### config.mk
export PLATFORM = asap7
export DESIGN_NAME = regfile_multiport
export DESIGN_NICKNAME = d
export VERILOG_FILES = /design/src/rtl/regfile_pkg.sv /design/src/rtl/regfile_read_port.sv /design/src/rtl/regfile_multiport.sv
export SDC_FILE = /design/constraint.sdc
export NUM_CORES = 1
export LEC_CHECK = 0
export BUFFER_PORTS_ARGS = -buffer_cell BUFx2_ASAP7_75t_R
export CAP_MARGIN = 25
export CORE_MARGIN = 1.2
export CORE_UTILIZATION = 50
export CORNER = BC
export CTS_BUF_LIST = BUFx8_ASAP7_75t_R
export DETAILED_ROUTE_END_ITERATION = 10
export PLACE_DENSITY = 0.71
export SKIP_CTS_REPAIR_TIMING = 1
export SYNTH_ARGS = -nofsm -noshare
export SYNTH_HDL_FRONTEND = slang
export SYNTH_HIERARCHICAL = 1
export SYNTH_MINIMUM_KEEP_SIZE = 0
export SYNTH_SLANG_ARGS = --single-unit
### constraint.sdc
# times in ps, capacitances in fF
create_clock -name Clk -period 280 [get_ports Clk]
set_input_delay 14 -clock Clk [delete_from_list [all_inputs] [get_ports Clk]]
set_output_delay 14 -clock Clk [all_outputs]
set_load 5 [all_outputs]
### src/rtl/regfile_pkg.sv
// regfile_pkg: shared state encoding, limits and port-slice helpers for regfile_multiport.
package regfile_pkg;

    typedef enum logic {RF_CLEAR, RF_READY} rf_state_e;

    localparam int MAX_READ = 4;

    function automatic int slice_lo(input int idx, input int w);
        return idx * w;
    endfunction

endpackage

### src/rtl/regfile_read_port.sv
// regfile_read_port: one registered read port with zero-register and optional write-through mux.
// REGFILE_BYPASS_EN selects write-through on a same-edge write/read hit.
module regfile_read_port
    import regfile_pkg::*;
#(
    parameter int DATA_W   = 32,
    parameter int ADDR_W   = 5,
    parameter int ZERO_REG = 1
) (
    input  logic              clk_i,
    input  logic              rst_i,
    input  logic              ready_i,
    input  logic              en_i,
    input  logic [ADDR_W-1:0] addr_i,
    input  logic [DATA_W-1:0] mem_data_i,
    input  logic              we_i,
    input  logic [ADDR_W-1:0] waddr_i,
    input  logic [DATA_W-1:0] wdata_i,
    output logic [DATA_W-1:0] data_o,
    output logic              valid_o
);

    logic [DATA_W-1:0] data_q, data_d;
    logic              valid_q, valid_d;
    logic              hit_zero, bypass;

    assign hit_zero = (ZERO_REG != 0) && (addr_i == '0);

`ifdef REGFILE_BYPASS_EN
    assign bypass = we_i && (waddr_i == addr_i);
`else
    logic unused_ok;
    assign bypass    = 1'b0;
    assign unused_ok = ^{we_i, waddr_i, wdata_i};
`endif

    always_comb begin
        valid_d = en_i && ready_i;
        data_d  = valid_d ? (hit_zero ? '0 : bypass ? wdata_i : mem_data_i) : data_q;
    end

    always_ff @(posedge clk_i) begin
        if (rst_i) begin
            data_q  <= '0;
            valid_q <= 1'b0;
        end else begin
            data_q  <= data_d;
            valid_q <= valid_d;
        end
    end

    assign data_o  = data_q;
    assign valid_o = valid_q;

endmodule

### src/rtl/regfile_multiport.sv
// regfile_multiport: N-read/1-write register file with clear sequencer and hardwired-zero entry.
// Define REGFILE_BYPASS_EN for write-through on same-edge write/read to one address.
module regfile_multiport
    import regfile_pkg::*;
#(
    parameter int DATA_W   = 32,
    parameter int ADDR_W   = 5,
    parameter int NUM_READ = 2,
    parameter int ZERO_REG = 1
) (
    input  logic                       Clk,
    input  logic                       Reset,
    input  logic [NUM_READ*ADDR_W-1:0] ReadRegister,
    input  logic [NUM_READ-1:0]        ReadEnable,
    input  logic [ADDR_W-1:0]          WriteRegister,
    input  logic [DATA_W-1:0]          WriteData,
    input  logic                       RegWrite,
    output logic [NUM_READ*DATA_W-1:0] ReadData,
    output logic [NUM_READ-1:0]        ReadValid,
    output logic                       Ready
);

    localparam int DEPTH = 2 ** ADDR_W;

    logic [DATA_W-1:0] mem_q [DEPTH];
    rf_state_e         state_q, state_d;
    logic [ADDR_W-1:0] clr_idx_q, clr_idx_d;
    logic              ready_q, ready_d;
    logic              we;

    assign we = RegWrite && ready_q && !((ZERO_REG != 0) && (WriteRegister == '0));

    always_comb begin
        state_d   = state_q;
        clr_idx_d = clr_idx_q;
        ready_d   = ready_q;
        if (state_q == RF_CLEAR) begin
            clr_idx_d = clr_idx_q + ADDR_W'(1);
            if (clr_idx_q == '1) begin
                state_d = RF_READY;
                ready_d = 1'b1;
            end
        end
    end

    always_ff @(posedge Clk) begin
        if (Reset) begin
            state_q   <= RF_CLEAR;
            clr_idx_q <= '0;
            ready_q   <= 1'b0;
        end else begin
            state_q   <= state_d;
            clr_idx_q <= clr_idx_d;
            ready_q   <= ready_d;
        end
    end

    // The reset edge itself leaves memory untouched; clearing starts on the first released edge.
    always_ff @(posedge Clk) begin
        if (!Reset) begin
            if (state_q == RF_CLEAR)
                mem_q[clr_idx_q] <= '0;
            else if (we)
                mem_q[WriteRegister] <= WriteData;
        end
    end

    for (genvar g = 0; g < NUM_READ; g++) begin : g_rd
        regfile_read_port #(
            .DATA_W  (DATA_W),
            .ADDR_W  (ADDR_W),
            .ZERO_REG(ZERO_REG)
        ) u_rd (
            .clk_i     (Clk),
            .rst_i     (Reset),
            .ready_i   (ready_q),
            .en_i      (ReadEnable[g]),
            .addr_i    (ReadRegister[slice_lo(g, ADDR_W) +: ADDR_W]),
            .mem_data_i(mem_q[ReadRegister[slice_lo(g, ADDR_W) +: ADDR_W]]),
            .we_i      (we),
            .waddr_i   (WriteRegister),
            .wdata_i   (WriteData),
            .data_o    (ReadData[slice_lo(g, DATA_W) +: DATA_W]),
            .valid_o   (ReadValid[g])
        );
    end

    assign Ready = ready_q;

endmodule

==> flow_metrics.py, run 1 <==
metrics = {
    "run_status": {
        "run_status": "complete, but fails checks",
        "violations": "setup timing",
    },
    "setup_path": {
        "crit_fanout": 24,
        "arrival_ps": 353,
        "endpoint_kind": "flop",
        "critPathKind": "flop to flop",
        "crit_required_ps": 353,
        "critPathLaunchType": "flop",
    },
    "placed_design": {
        "numPortBuffers": 118,
        "dp_hpwl_mm": 17.2,
        "globalplace.congestion": 0.611,
    },
    "die": {
        "core_um2": 1830,
        "rows": 158,
        "die_x_um": 45.3,
        "fp.dieH_um": 45.3,
        "die_area_um2": 2050,
        "start_util_pct": 50.4,
        "io_pins": 119,
    },
    "detailed_routing": {
        "dr.pass1.iters": 5,
        "drt_wl_total_mm": 25.7,
        "wl_per_cell_um": 3.12,
        "drt_iter0_drc": 2030,
        "vias_per_cell": 8.72,
        "drc_errors": 0,
        "vias": 71900,
        "ant_nets": 0,
    },
    "synth": {
        "avgSynthCellArea_um2": 0.120,
        "syn_nets": 7734,
        "syn_area_um2": 920,
        "synthCells": 7682,
        "synth_warnings": 34,
    },
    "grt": {
        "grt_pass1_vias": 60500,
        "grt_max_degree": 52,
        "grt_pass1_wl_mm": 36.5,
        "track_usage_pct": 14.3,
        "grt-ovfl-total": 0,
    },
    "cells_and_area": {
        "final.fill_count": 9224,
        "num-nets-final": 7804,
        "layout.cells.most_common_list": "1850 x NAND2x1, 1097 x DFFHQNx1, 1084 x OA21x2, 978 x OA211x2, 647 x INVx1",
        "drive_gt1_share_pct": 39.1,
        "area_delta_synth_final_pct": 5.30,
        "mostFrequentLayoutCell": "NAND2x1",
        "diodes": 0,
        "final_util_pct": 53.0,
    },
    "timing": {
        "final.min_clock_period_ps": 281,
        "period_share_pct": 100,
        "hold_violations": 0,
        "setup_violations": 2,
        "fin_skew_ps": 7.30,
        "max_freq_mhz": 3560,
        "report.final.slew_viol_count": 0,
        "maxSlewHeadroom_pct": 35.9,
        "worst_pin_slew_ps": 205,
        "setup_ws_ps": -0.847,
    },
    "cts": {
        "cts_buffer_depth": 3,
        "tritoncts": "done",
        "cts_root_buf": "BUFx8",
        "clkSinkCount": 1097,
        "cts_buffers": 136,
        "cts.reportedPaths.clkPinSlew_ps": 12,
        "clk_latency_ps": 85,
        "ctsHtreeMaxLevel": 4,
    },
    "pwr": {
        "p_total_mw": 15.4,
        "leakage_nw": 696,
        "ir_worst_vdd_v": 0.00686,
        "power_density_nw_per_um2": 15900,
    },
    "min_path": {
        "hp-class": "input port to flop",
    },
    "run": {
        "max_cap_violations": 0,
    },
}
-- final cells by class --
type / count / area (um^2) / area share (%)
Clock buffer: 172 / 30.1 / 3.11
Multi-Input combinational cell: 5198 / 505 / 52.1
Clock inverter: 65 / 3.41 / 0.352
Tap cell: 396 / 11.5 / 1.19
Timing Repair Buffer: 707 / 72.4 / 7.47
Inverter: 612 / 26.9 / 2.78
Sequential cell: 1097 / 320 / 33.0
-- metrics by stage --
| stage | area (um^2) | cells | TNS [ps] | setup slack (ps) | hold slack, ps |
|---|---|---|---|---|---|
| detailed placement | 927 | 7904 | -1.49 | -1.20 | 36.4 |
| floorplan | 920 | 7682 | 0 | 20.2 | 8.73 |
| global placement | 927 | 7904 | 0 | 0.929 | 36.4 |
| CTS | 961 | 8141 | 0 | 7.85 | -55.9 |
| global route | 969 | 8247 | -0.0314 | -0.0314 | 0.415 |
| finish | 969 | 8247 | -1.49 | -0.847 | 6.75 |
-- registers in the layout (all words and copies together), names as in the netlist --
signal	cells
Ready	1
clr_idx_q	5
state_q	1
g_rd.u_rd/data_o	64
g_rd.u_rd/valid_o	2
mem_q	1024
-- path summary, 6_finish.rpt --
kind / from / end / slack [ps] / depth (start not counted)
setup / recovery: state_q / mem_q[23][26] / -0.8 / 8
hold / removal: WriteData[26] / mem_q[20][26] / 7 / 6
setup reg to reg: state_q / mem_q[23][26] / -0.8 / 8
hold reg to reg: mem_q[0][24] / mem_q[0][24] / 37 / 1
-- worst max-delay path, stage by stage, from the launching register on --
cell      delay (ps)
DFFHQNx1          42
INVx2             13
AND5x1            21
BUFx6f            16
OR3x2             38
AO221x2           35
BUFx6f            20
NAND2x1           20
OA21x2            18
-- routing by layer --
layer	GRT usage, %	share of wire (%)	wire length (um)
M2	34.1	35	8980
M3	28.6	47	12200
M4	4.65	15	3940
M5	2.55	2.3	594
M6	0	0.082	21
M7	0.0242	0.016	4
-- power breakdown --
group,leakage (nW),internal [mW],switching [mW]
clock network,27.9,2.83,2.27
registers,144,6.76,0.507
logic,523,1.76,1.31
total,696,11.3,4.09
(Power assumes the default switching activity.)
==> run 2, diff against run 1 <==
- SKIP_LAST_GASP: not set -> 1
- SLEW_MARGIN: not set -> 30
- SYNTH_HIERARCHICAL: 1 -> not set
- SYNTH_MINIMUM_KEEP_SIZE: 0 -> not set
==> run 2 against run 1 <==
Net effect:
- the flow still finishes with violations (setup timing)
- sequential share of layout area rose by 0.36 points
- wire length rose by 14%
- combinational power fell by 16%
- non-clock buffer count rose by 13
- setup slack got worse by 2.9 ps
- clock-buffer cell count rose by 4
- final cell count fell by 3.6%
- critical path depth fell by 1
- clock skew fell by 1.1 ps
- largest cell class unchanged
==> flow_metrics.py, run 2 <==
metrics = {
    "grt": {
        "grt_pass1_wl_mm": 40.3,
        "grt_max_degree": 51,
        "grt_pass1_vias": 61100,
        "grt-ovfl-total": 0,
        "track_usage_pct": 16.8,
    },
    "timing": {
        "final.min_clock_period_ps": 284,
        "setup_ws_ps": -3.78,
        "worst_pin_slew_ps": 147,
        "report.final.slew_viol_count": 0,
        "period_share_pct": 101,
        "hold_violations": 0,
        "maxSlewHeadroom_pct": 54.1,
        "setup_violations": 3,
        "grt_setup_unrepaired": "yes",
        "max_freq_mhz": 3520,
        "fin_skew_ps": 6.23,
    },
    "detailed_routing": {
        "drt_wl_total_mm": 29.4,
        "wl_per_cell_um": 3.70,
        "drc_errors": 0,
        "vias": 73900,
        "dr.pass1.iters": 5,
        "drt_iter0_drc": 1879,
        "vias_per_cell": 9.30,
        "ant_nets": 0,
    },
    "setup_path": {
        "arrival_ps": 356,
        "critPathLaunchType": "flop",
        "r2r_slack_ps": -4,
        "startpoint": "Ready",
        "endpoint_kind": "flop",
        "crit_required_ps": 352,
        "reg2reg_depth": 7,
        "r2r_end": "mem_q[2][18]",
        "crit_fanout": 22,
        "r2r-start": "Ready",
        "critPathMaxStageDelay_ps": 47,
        "crit_buf_inv": 1,
        "cp_slowest_cell": "DFFHQNx1",
        "crit_chain": "OR2x2, OR3x1, OR4x2, AO221x2, BUFx6f, NAND2x1, OA21x2",
        "critPathTopFamily": "simple AND/OR/NAND/NOR gates",
        "critPathKind": "flop to flop",
    },
    "pwr": {
        "switching_share_pct": 26.5,
        "power_density_nw_per_um2": 15400,
        "p_clk_share_pct": 35.2,
        "pwr-share-seq_pct": 47.2,
        "p_sw_mw": 3.91,
        "p_comb_share_pct": 17.6,
        "p_total_mw": 14.7,
        "p_int_mw": 10.8,
        "leakage_nw": 687,
        "ir_worst_vdd_v": 0.00606,
    },
    "synth": {
        "synthXorXnorAreaFrac_pct": 0.0358,
        "synthCells": 7311,
        "synth.most_common_cell": "NAND2x1",
        "netlist_top_cells_count": "1356 x NAND2x1, 1097 x DFFHQNx1, 832 x OA21x2, 610 x OA211x2, 571 x AO21x1",
        "synth_fa_ha_area_share_pct": 0,
        "synth_largest_area_cell": "DFFHQNx1",
        "ys.flop_type": "DFFHQNx1",
        "yosys.area.top_type_share_pct": 35.7,
        "avgSynthCellArea_um2": 0.123,
        "yosysSeqAreaShare_pct": 35.7,
        "synth_area_leaders": "DFFHQNx1 36%, NAND2x1 13%, OA21x2 9.5%",
        "synth_compound_area_share_pct": 29.5,
        "async_flop_share_pct": 0,
        "synthDistinctLibCells": 38,
        "ys_seq_elements": 1097,
        "synth-simple-area-share_pct": 26.3,
        "syn_area_um2": 897,
        "synth_comb_area_leader": "compound AO/OA/AOI/OAI gates",
        "synth_warnings": 1,
        "syn_nets": 7363,
    },
    "cells_and_area": {
        "layout.cells.most_common_list": "1356 x NAND2x1, 1097 x DFFHQNx1, 832 x OA21x2, 610 x OA211x2, 569 x AO21x1",
        "area_delta_synth_final_pct": 6.91,
        "num-nets-final": 7509,
        "drive_gt1_share_pct": 38.9,
        "diodes": 0,
        "mostFrequentLayoutCell": "NAND2x1",
        "largest_register": "mem_q",
        "final_util_pct": 53.8,
        "largest_reg_flops": 1024,
    },
    "min_path": {
        "hold_depth": 6,
        "min_to": "mem_q[30][21]",
        "hp-class": "input port to flop",
        "hold_start": "WriteData[21]",
    },
    "run": {
        "max_cap_violations": 0,
    },
    "die": {
        "start_util_pct": 50.3,
        "core_um2": 1780,
        "rows": 156,
        "die_x_um": 44.7,
        "io_pins": 119,
        "fp.dieH_um": 44.7,
        "die_area_um2": 2000,
    },
    "cts": {
        "tritoncts": "done",
        "ctsHtreeMaxLevel": 4,
        "clk_latency_ps": 83,
        "cts_buffer_depth": 3,
        "cts_buffers": 134,
        "cts.reportedPaths.clkPinSlew_ps": 13,
        "clkSinkCount": 1097,
        "cts_root_buf": "BUFx8",
    },
    "placed_design": {
        "numPortBuffers": 118,
        "globalplace.congestion": 0.627,
        "dp_hpwl_mm": 19.6,
    },
    "run_status": {
        "run_status": "complete, but fails checks",
        "violations": "setup timing",
    },
}
run 2: cell count changes in the layout (fill, tap and decap cells not counted), sizes merged, moves of 98 or more:
| cell | previous run | this run |
|---|---|---|
| OR3 | 430 | 207 |
| AO21 | 384 | 597 |
| OA21 | 1084 | 832 |
| OR2 | 0 | 143 |
| AND2 | 58 | 339 |
| NOR2 | 196 | 294 |
| INV | 677 | 473 |
| OR4 | 0 | 160 |
| NAND2 | 1850 | 1361 |
| OA211 | 978 | 610 |
run 2: how the worst max path moves through the flow:
stage                                   endpoint  cells past startpoint
after floorplan                      mem_q[3][1]                     10
after detailed placement  g_rd[0].u_rd.data_o[9]                      7
after global routing                mem_q[8][12]                      7
final                               mem_q[2][18]                      7
after CTS                           mem_q[6][25]                      7
after global placement               mem_q[7][8]                      9
run 2: per-stage QoR:
step	TNS [ps]	hold slack, ps	setup slack (ps)	area (um^2)	std cells
floorplan	0	17.1	30.0	897	7311
global route	-0.240	0.0520	-0.240	959	7947
detailed placement	-57.1	36.7	-7.22	916	7600
finish	-8.34	4.94	-3.78	959	7947
CTS	0	-47.9	3.60	950	7835
global placement	-29.9	36.3	-3.51	916	7600
run 2: cell families (layout without fill, tap and decap cells):
| family | Yosys count | in the layout |
|---|---|---|
| flops | 1097 | 1097 |
| buf+inv | 1125 | 1369 |
| xor+xnor | 2 | 2 |
| compound gates | 2432 | 2432 |
| simple gates | 2655 | 2656 |
run 2: cell type report:
cell class / count / area, um^2
clock buffer: 176 / 30.8
clock inverter: 59 / 3.11
fill: 9151 / 822
sequential: 1097 / 320
timing repair buffer: 720 / 74.3
tap: 391 / 11.4
multi-input combinational: 5090 / 501
inverter: 414 / 18.3
run 2: power by group through the flow:
stage                     Clock, mW  Combinational (mW)  Sequential (mW)
after global placement            0                2.49             7.11
after floorplan                   0                2.16             7.06
after detailed placement          0                2.51             7.11
after CTS                      5.13                2.52             6.95
after global routing           5.34                2.66             6.97
final                          5.18                2.59             6.95
run 2: metal layers:
metal  part of all wire, %  global-route usage (%)  vias to the layer above  routed length, um
M1                       -                       -                    25400                  -
M2                      31                    38.1                    40600               9140
M3                      47                    33.5                     7125              13900
M4                      18                    6.42                      732               5390
M5                     3.0                    3.63                       44                874
M6                    0.20                   0.141                       10                 60
M7                    0.19                   0.314                        -                 55
run 2: worst min-delay path, cell delays in order:
cell and delay [ps]:
BUFx2 11, BUFx2 19, NAND2x1 13, BUFx6f 17, OR3x1 14, OAI21x1 5
==> run 3, diff against run 2 <==
- BUFFER_PORTS_ARGS: -buffer_cell BUFx2_ASAP7_75t_R -> not set
- DONT_BUFFER_PORTS: not set -> 1
==> run 3 against run 2 <==
Net effect:
- the run ends with slew limit, setup timing unresolved
- combinational power about the same
- register-to-register slack worse by 3 ps
- power down 1.6%
- via count up 0.14%
- critical path depth up 3
- wire length up 1.1%
==> flow_metrics.py, run 3 (same netlist as run 2, synthesis figures left out) <==
metrics = {
    "placed_design": {
        "dpl.cell_count": 7466,
        "globalplace.congestion": 0.624,
        "numPortBuffers": 0,
        "dp_hpwl_mm": 19.2,
    },
    "die": {
        "core_um2": 1780,
        "die_area_um2": 2000,
        "start_util_pct": 50.3,
        "die_x_um": 44.7,
        "fp.dieH_um": 44.7,
        "rows": 156,
        "io_pins": 119,
    },
    "timing": {
        "maxSlewHeadroom_pct": -12.5,
        "setup_ws_ps": -59.5,
        "max_freq_mhz": 2950,
        "worst_pin_slew_ps": 360,
        "report.final.slew_viol_count": 57,
        "period_share_pct": 121,
        "final.min_clock_period_ps": 339,
        "setup_violations": 75,
        "grt_setup_unrepaired": "yes",
        "hold_violations": 0,
        "fin_skew_ps": 6.20,
    },
    "detailed_routing": {
        "drc_errors": 0,
        "wl_m4_mm": 5.58,
        "top_layer": "M7",
        "drt_iter0_drc": 2034,
        "wl_per_cell_um": 3.74,
        "drt_wl_total_mm": 29.7,
        "vias": 74000,
        "wl_m2_mm": 9.18,
        "vias_per_cell": 9.32,
        "m3_length_mm": 13.8,
        "dr.pass1.iters": 5,
        "ant_nets": 0,
    },
    "setup_path": {
        "crit_fanout": 107,
        "r2r_slack_ps": -7,
        "crit_required_ps": 357,
        "arrival_ps": 416,
        "cp_slowest_cell": "OR4x1",
        "critPathKind": "input port to flop",
        "crit_chain": "BUFx24, BUFx24, BUFx16f, OR4x1, AND3x1, BUFx6f, BUFx6f, AND3x1, OR3x1, BUFx2",
        "critPathMaxStageDelay_ps": 71,
        "critPathLaunchType": "input port",
        "r2r_end": "mem_q[22][18]",
        "r2r-start": "state_q",
        "endpoint_kind": "flop",
        "reg2reg_depth": 9,
    },
    "cts": {
        "tritoncts": "done",
        "clk_latency_ps": 84,
        "cts_buffer_depth": 3,
        "clkSinkCount": 1097,
        "cts_root_buf": "BUFx8",
        "cts_buffers": 132,
        "cts.reportedPaths.clkPinSlew_ps": 12,
        "ctsHtreeMaxLevel": 4,
    },
    "min_path": {
        "min_to": "mem_q[5][19]",
        "hold_start": "WriteData[19]",
        "hp-class": "input port to flop",
        "hold_depth": 5,
    },
    "grt": {
        "grt_pass1_wl_mm": 40.1,
        "grt-ovfl-total": 0,
        "track_usage_pct": 16.7,
        "grt_pass1_vias": 60600,
        "grt_max_degree": 139,
    },
    "cells_and_area": {
        "mostFrequentLayoutCell": "NAND2x1",
        "fin_cells": 7938,
        "layout.cells.most_common_list": "1350 x NAND2x1, 1097 x DFFHQNx1, 832 x OA21x2, 610 x OA211x2, 568 x AO21x1",
        "multi_input_area_um2": 502,
        "largest_reg_flops": 1024,
        "final.fill_count": 9031,
        "area_delta_synth_final_pct": 7.44,
        "diodes": 0,
        "seqCellArea_um2": 320,
        "drive_gt1_share_pct": 39.0,
        "final_util_pct": 54.1,
        "largest_register": "mem_q",
        "num-nets-final": 7509,
    },
    "run": {
        "max_cap_violations": 0,
    },
    "pwr": {
        "power_density_nw_per_um2": 15000,
        "leakage_nw": 699,
        "ir_worst_vdd_v": 0.00748,
        "p_total_mw": 14.5,
    },
    "run_status": {
        "run_status": "complete, but fails checks",
        "violations": "slew limit, setup timing",
    },
}
==> run 3: cell types whose count changed in the layout (fill, tap and decap cells not counted), moves of 8 or more <==
cell,delta
BUFx2,-15
BUFx24,+11
BUFx6f,-28
BUFx12f,+8
BUFx8,-16
BUFx3,+13
BUFx16f,+10
==> run 3: how the worst max path moves through the flow <==
stage,start,to,depth (start not counted)
5_1_grt,Ready,mem_q[4][24],9
2_1_floorplan,state_q,mem_q[3][1],10
6_report,ReadRegister[0],g_rd[0].u_rd.data_o[31],10
3_5_place_dp,ReadRegister[5],g_rd[1].u_rd.data_o[7],8
4_1_cts,state_q,mem_q[7][18],8
3_3_place_gp,ReadRegister[5],g_rd[1].u_rd.data_o[15],10
==> run 3: layer usage <==
| layer | global-route usage, % | vias up |
|---|---|---|
| M7 | 0.119 | - |
| M6 | 0.101 | 12 |
| M5 | 4.14 | 54 |
| M4 | 7.01 | 776 |
| M3 | 32.8 | 7435 |
| M2 | 37.6 | 40300 |
| M1 | - | 25400 |
==> run 3: area by class of cell <==
class                      count  area share, %
multi-input combinational   5090           52.1
clock inverter                63          0.344
clock buffer                 161           2.92
timing repair buffer         722           8.37
sequential                  1097           33.2
inverter                     414           1.90
tap                          391           1.18
==> run 3: power by group <==
group | internal, mW | switching [mW] | leakage, nW
combinational | 1.48 | 1.12 | 508
sequential | 6.49 | 0.458 | 165
clock | 2.65 | 2.27 | 26.2
total | 10.6 | 3.85 | 699
==> run 3: metrics by stage <==
| step | setup TNS, ps | instance area [um^2] | hold WS [ps] | setup WS, ps |
|---|---|---|---|---|
| floorplan | 0 | 897 | 17.1 | 30.0 |
| detailed placement | -1150 | 909 | 10.4 | -53.8 |
| CTS | -52.1 | 941 | -89.4 | -7.55 |
| finish | -1492 | 963 | 5.39 | -59.5 |
| global placement | -2360 | 907 | 10.5 | -74.7 |
| global route | -193 | 963 | -1.04 | -9.61 |
==> run 3: critical path, delay by kind of cell <==
kind | cells | cell delay, ps
buffers and inverters | 6 | 127
AND/OR/NAND/NOR | 4 | 133
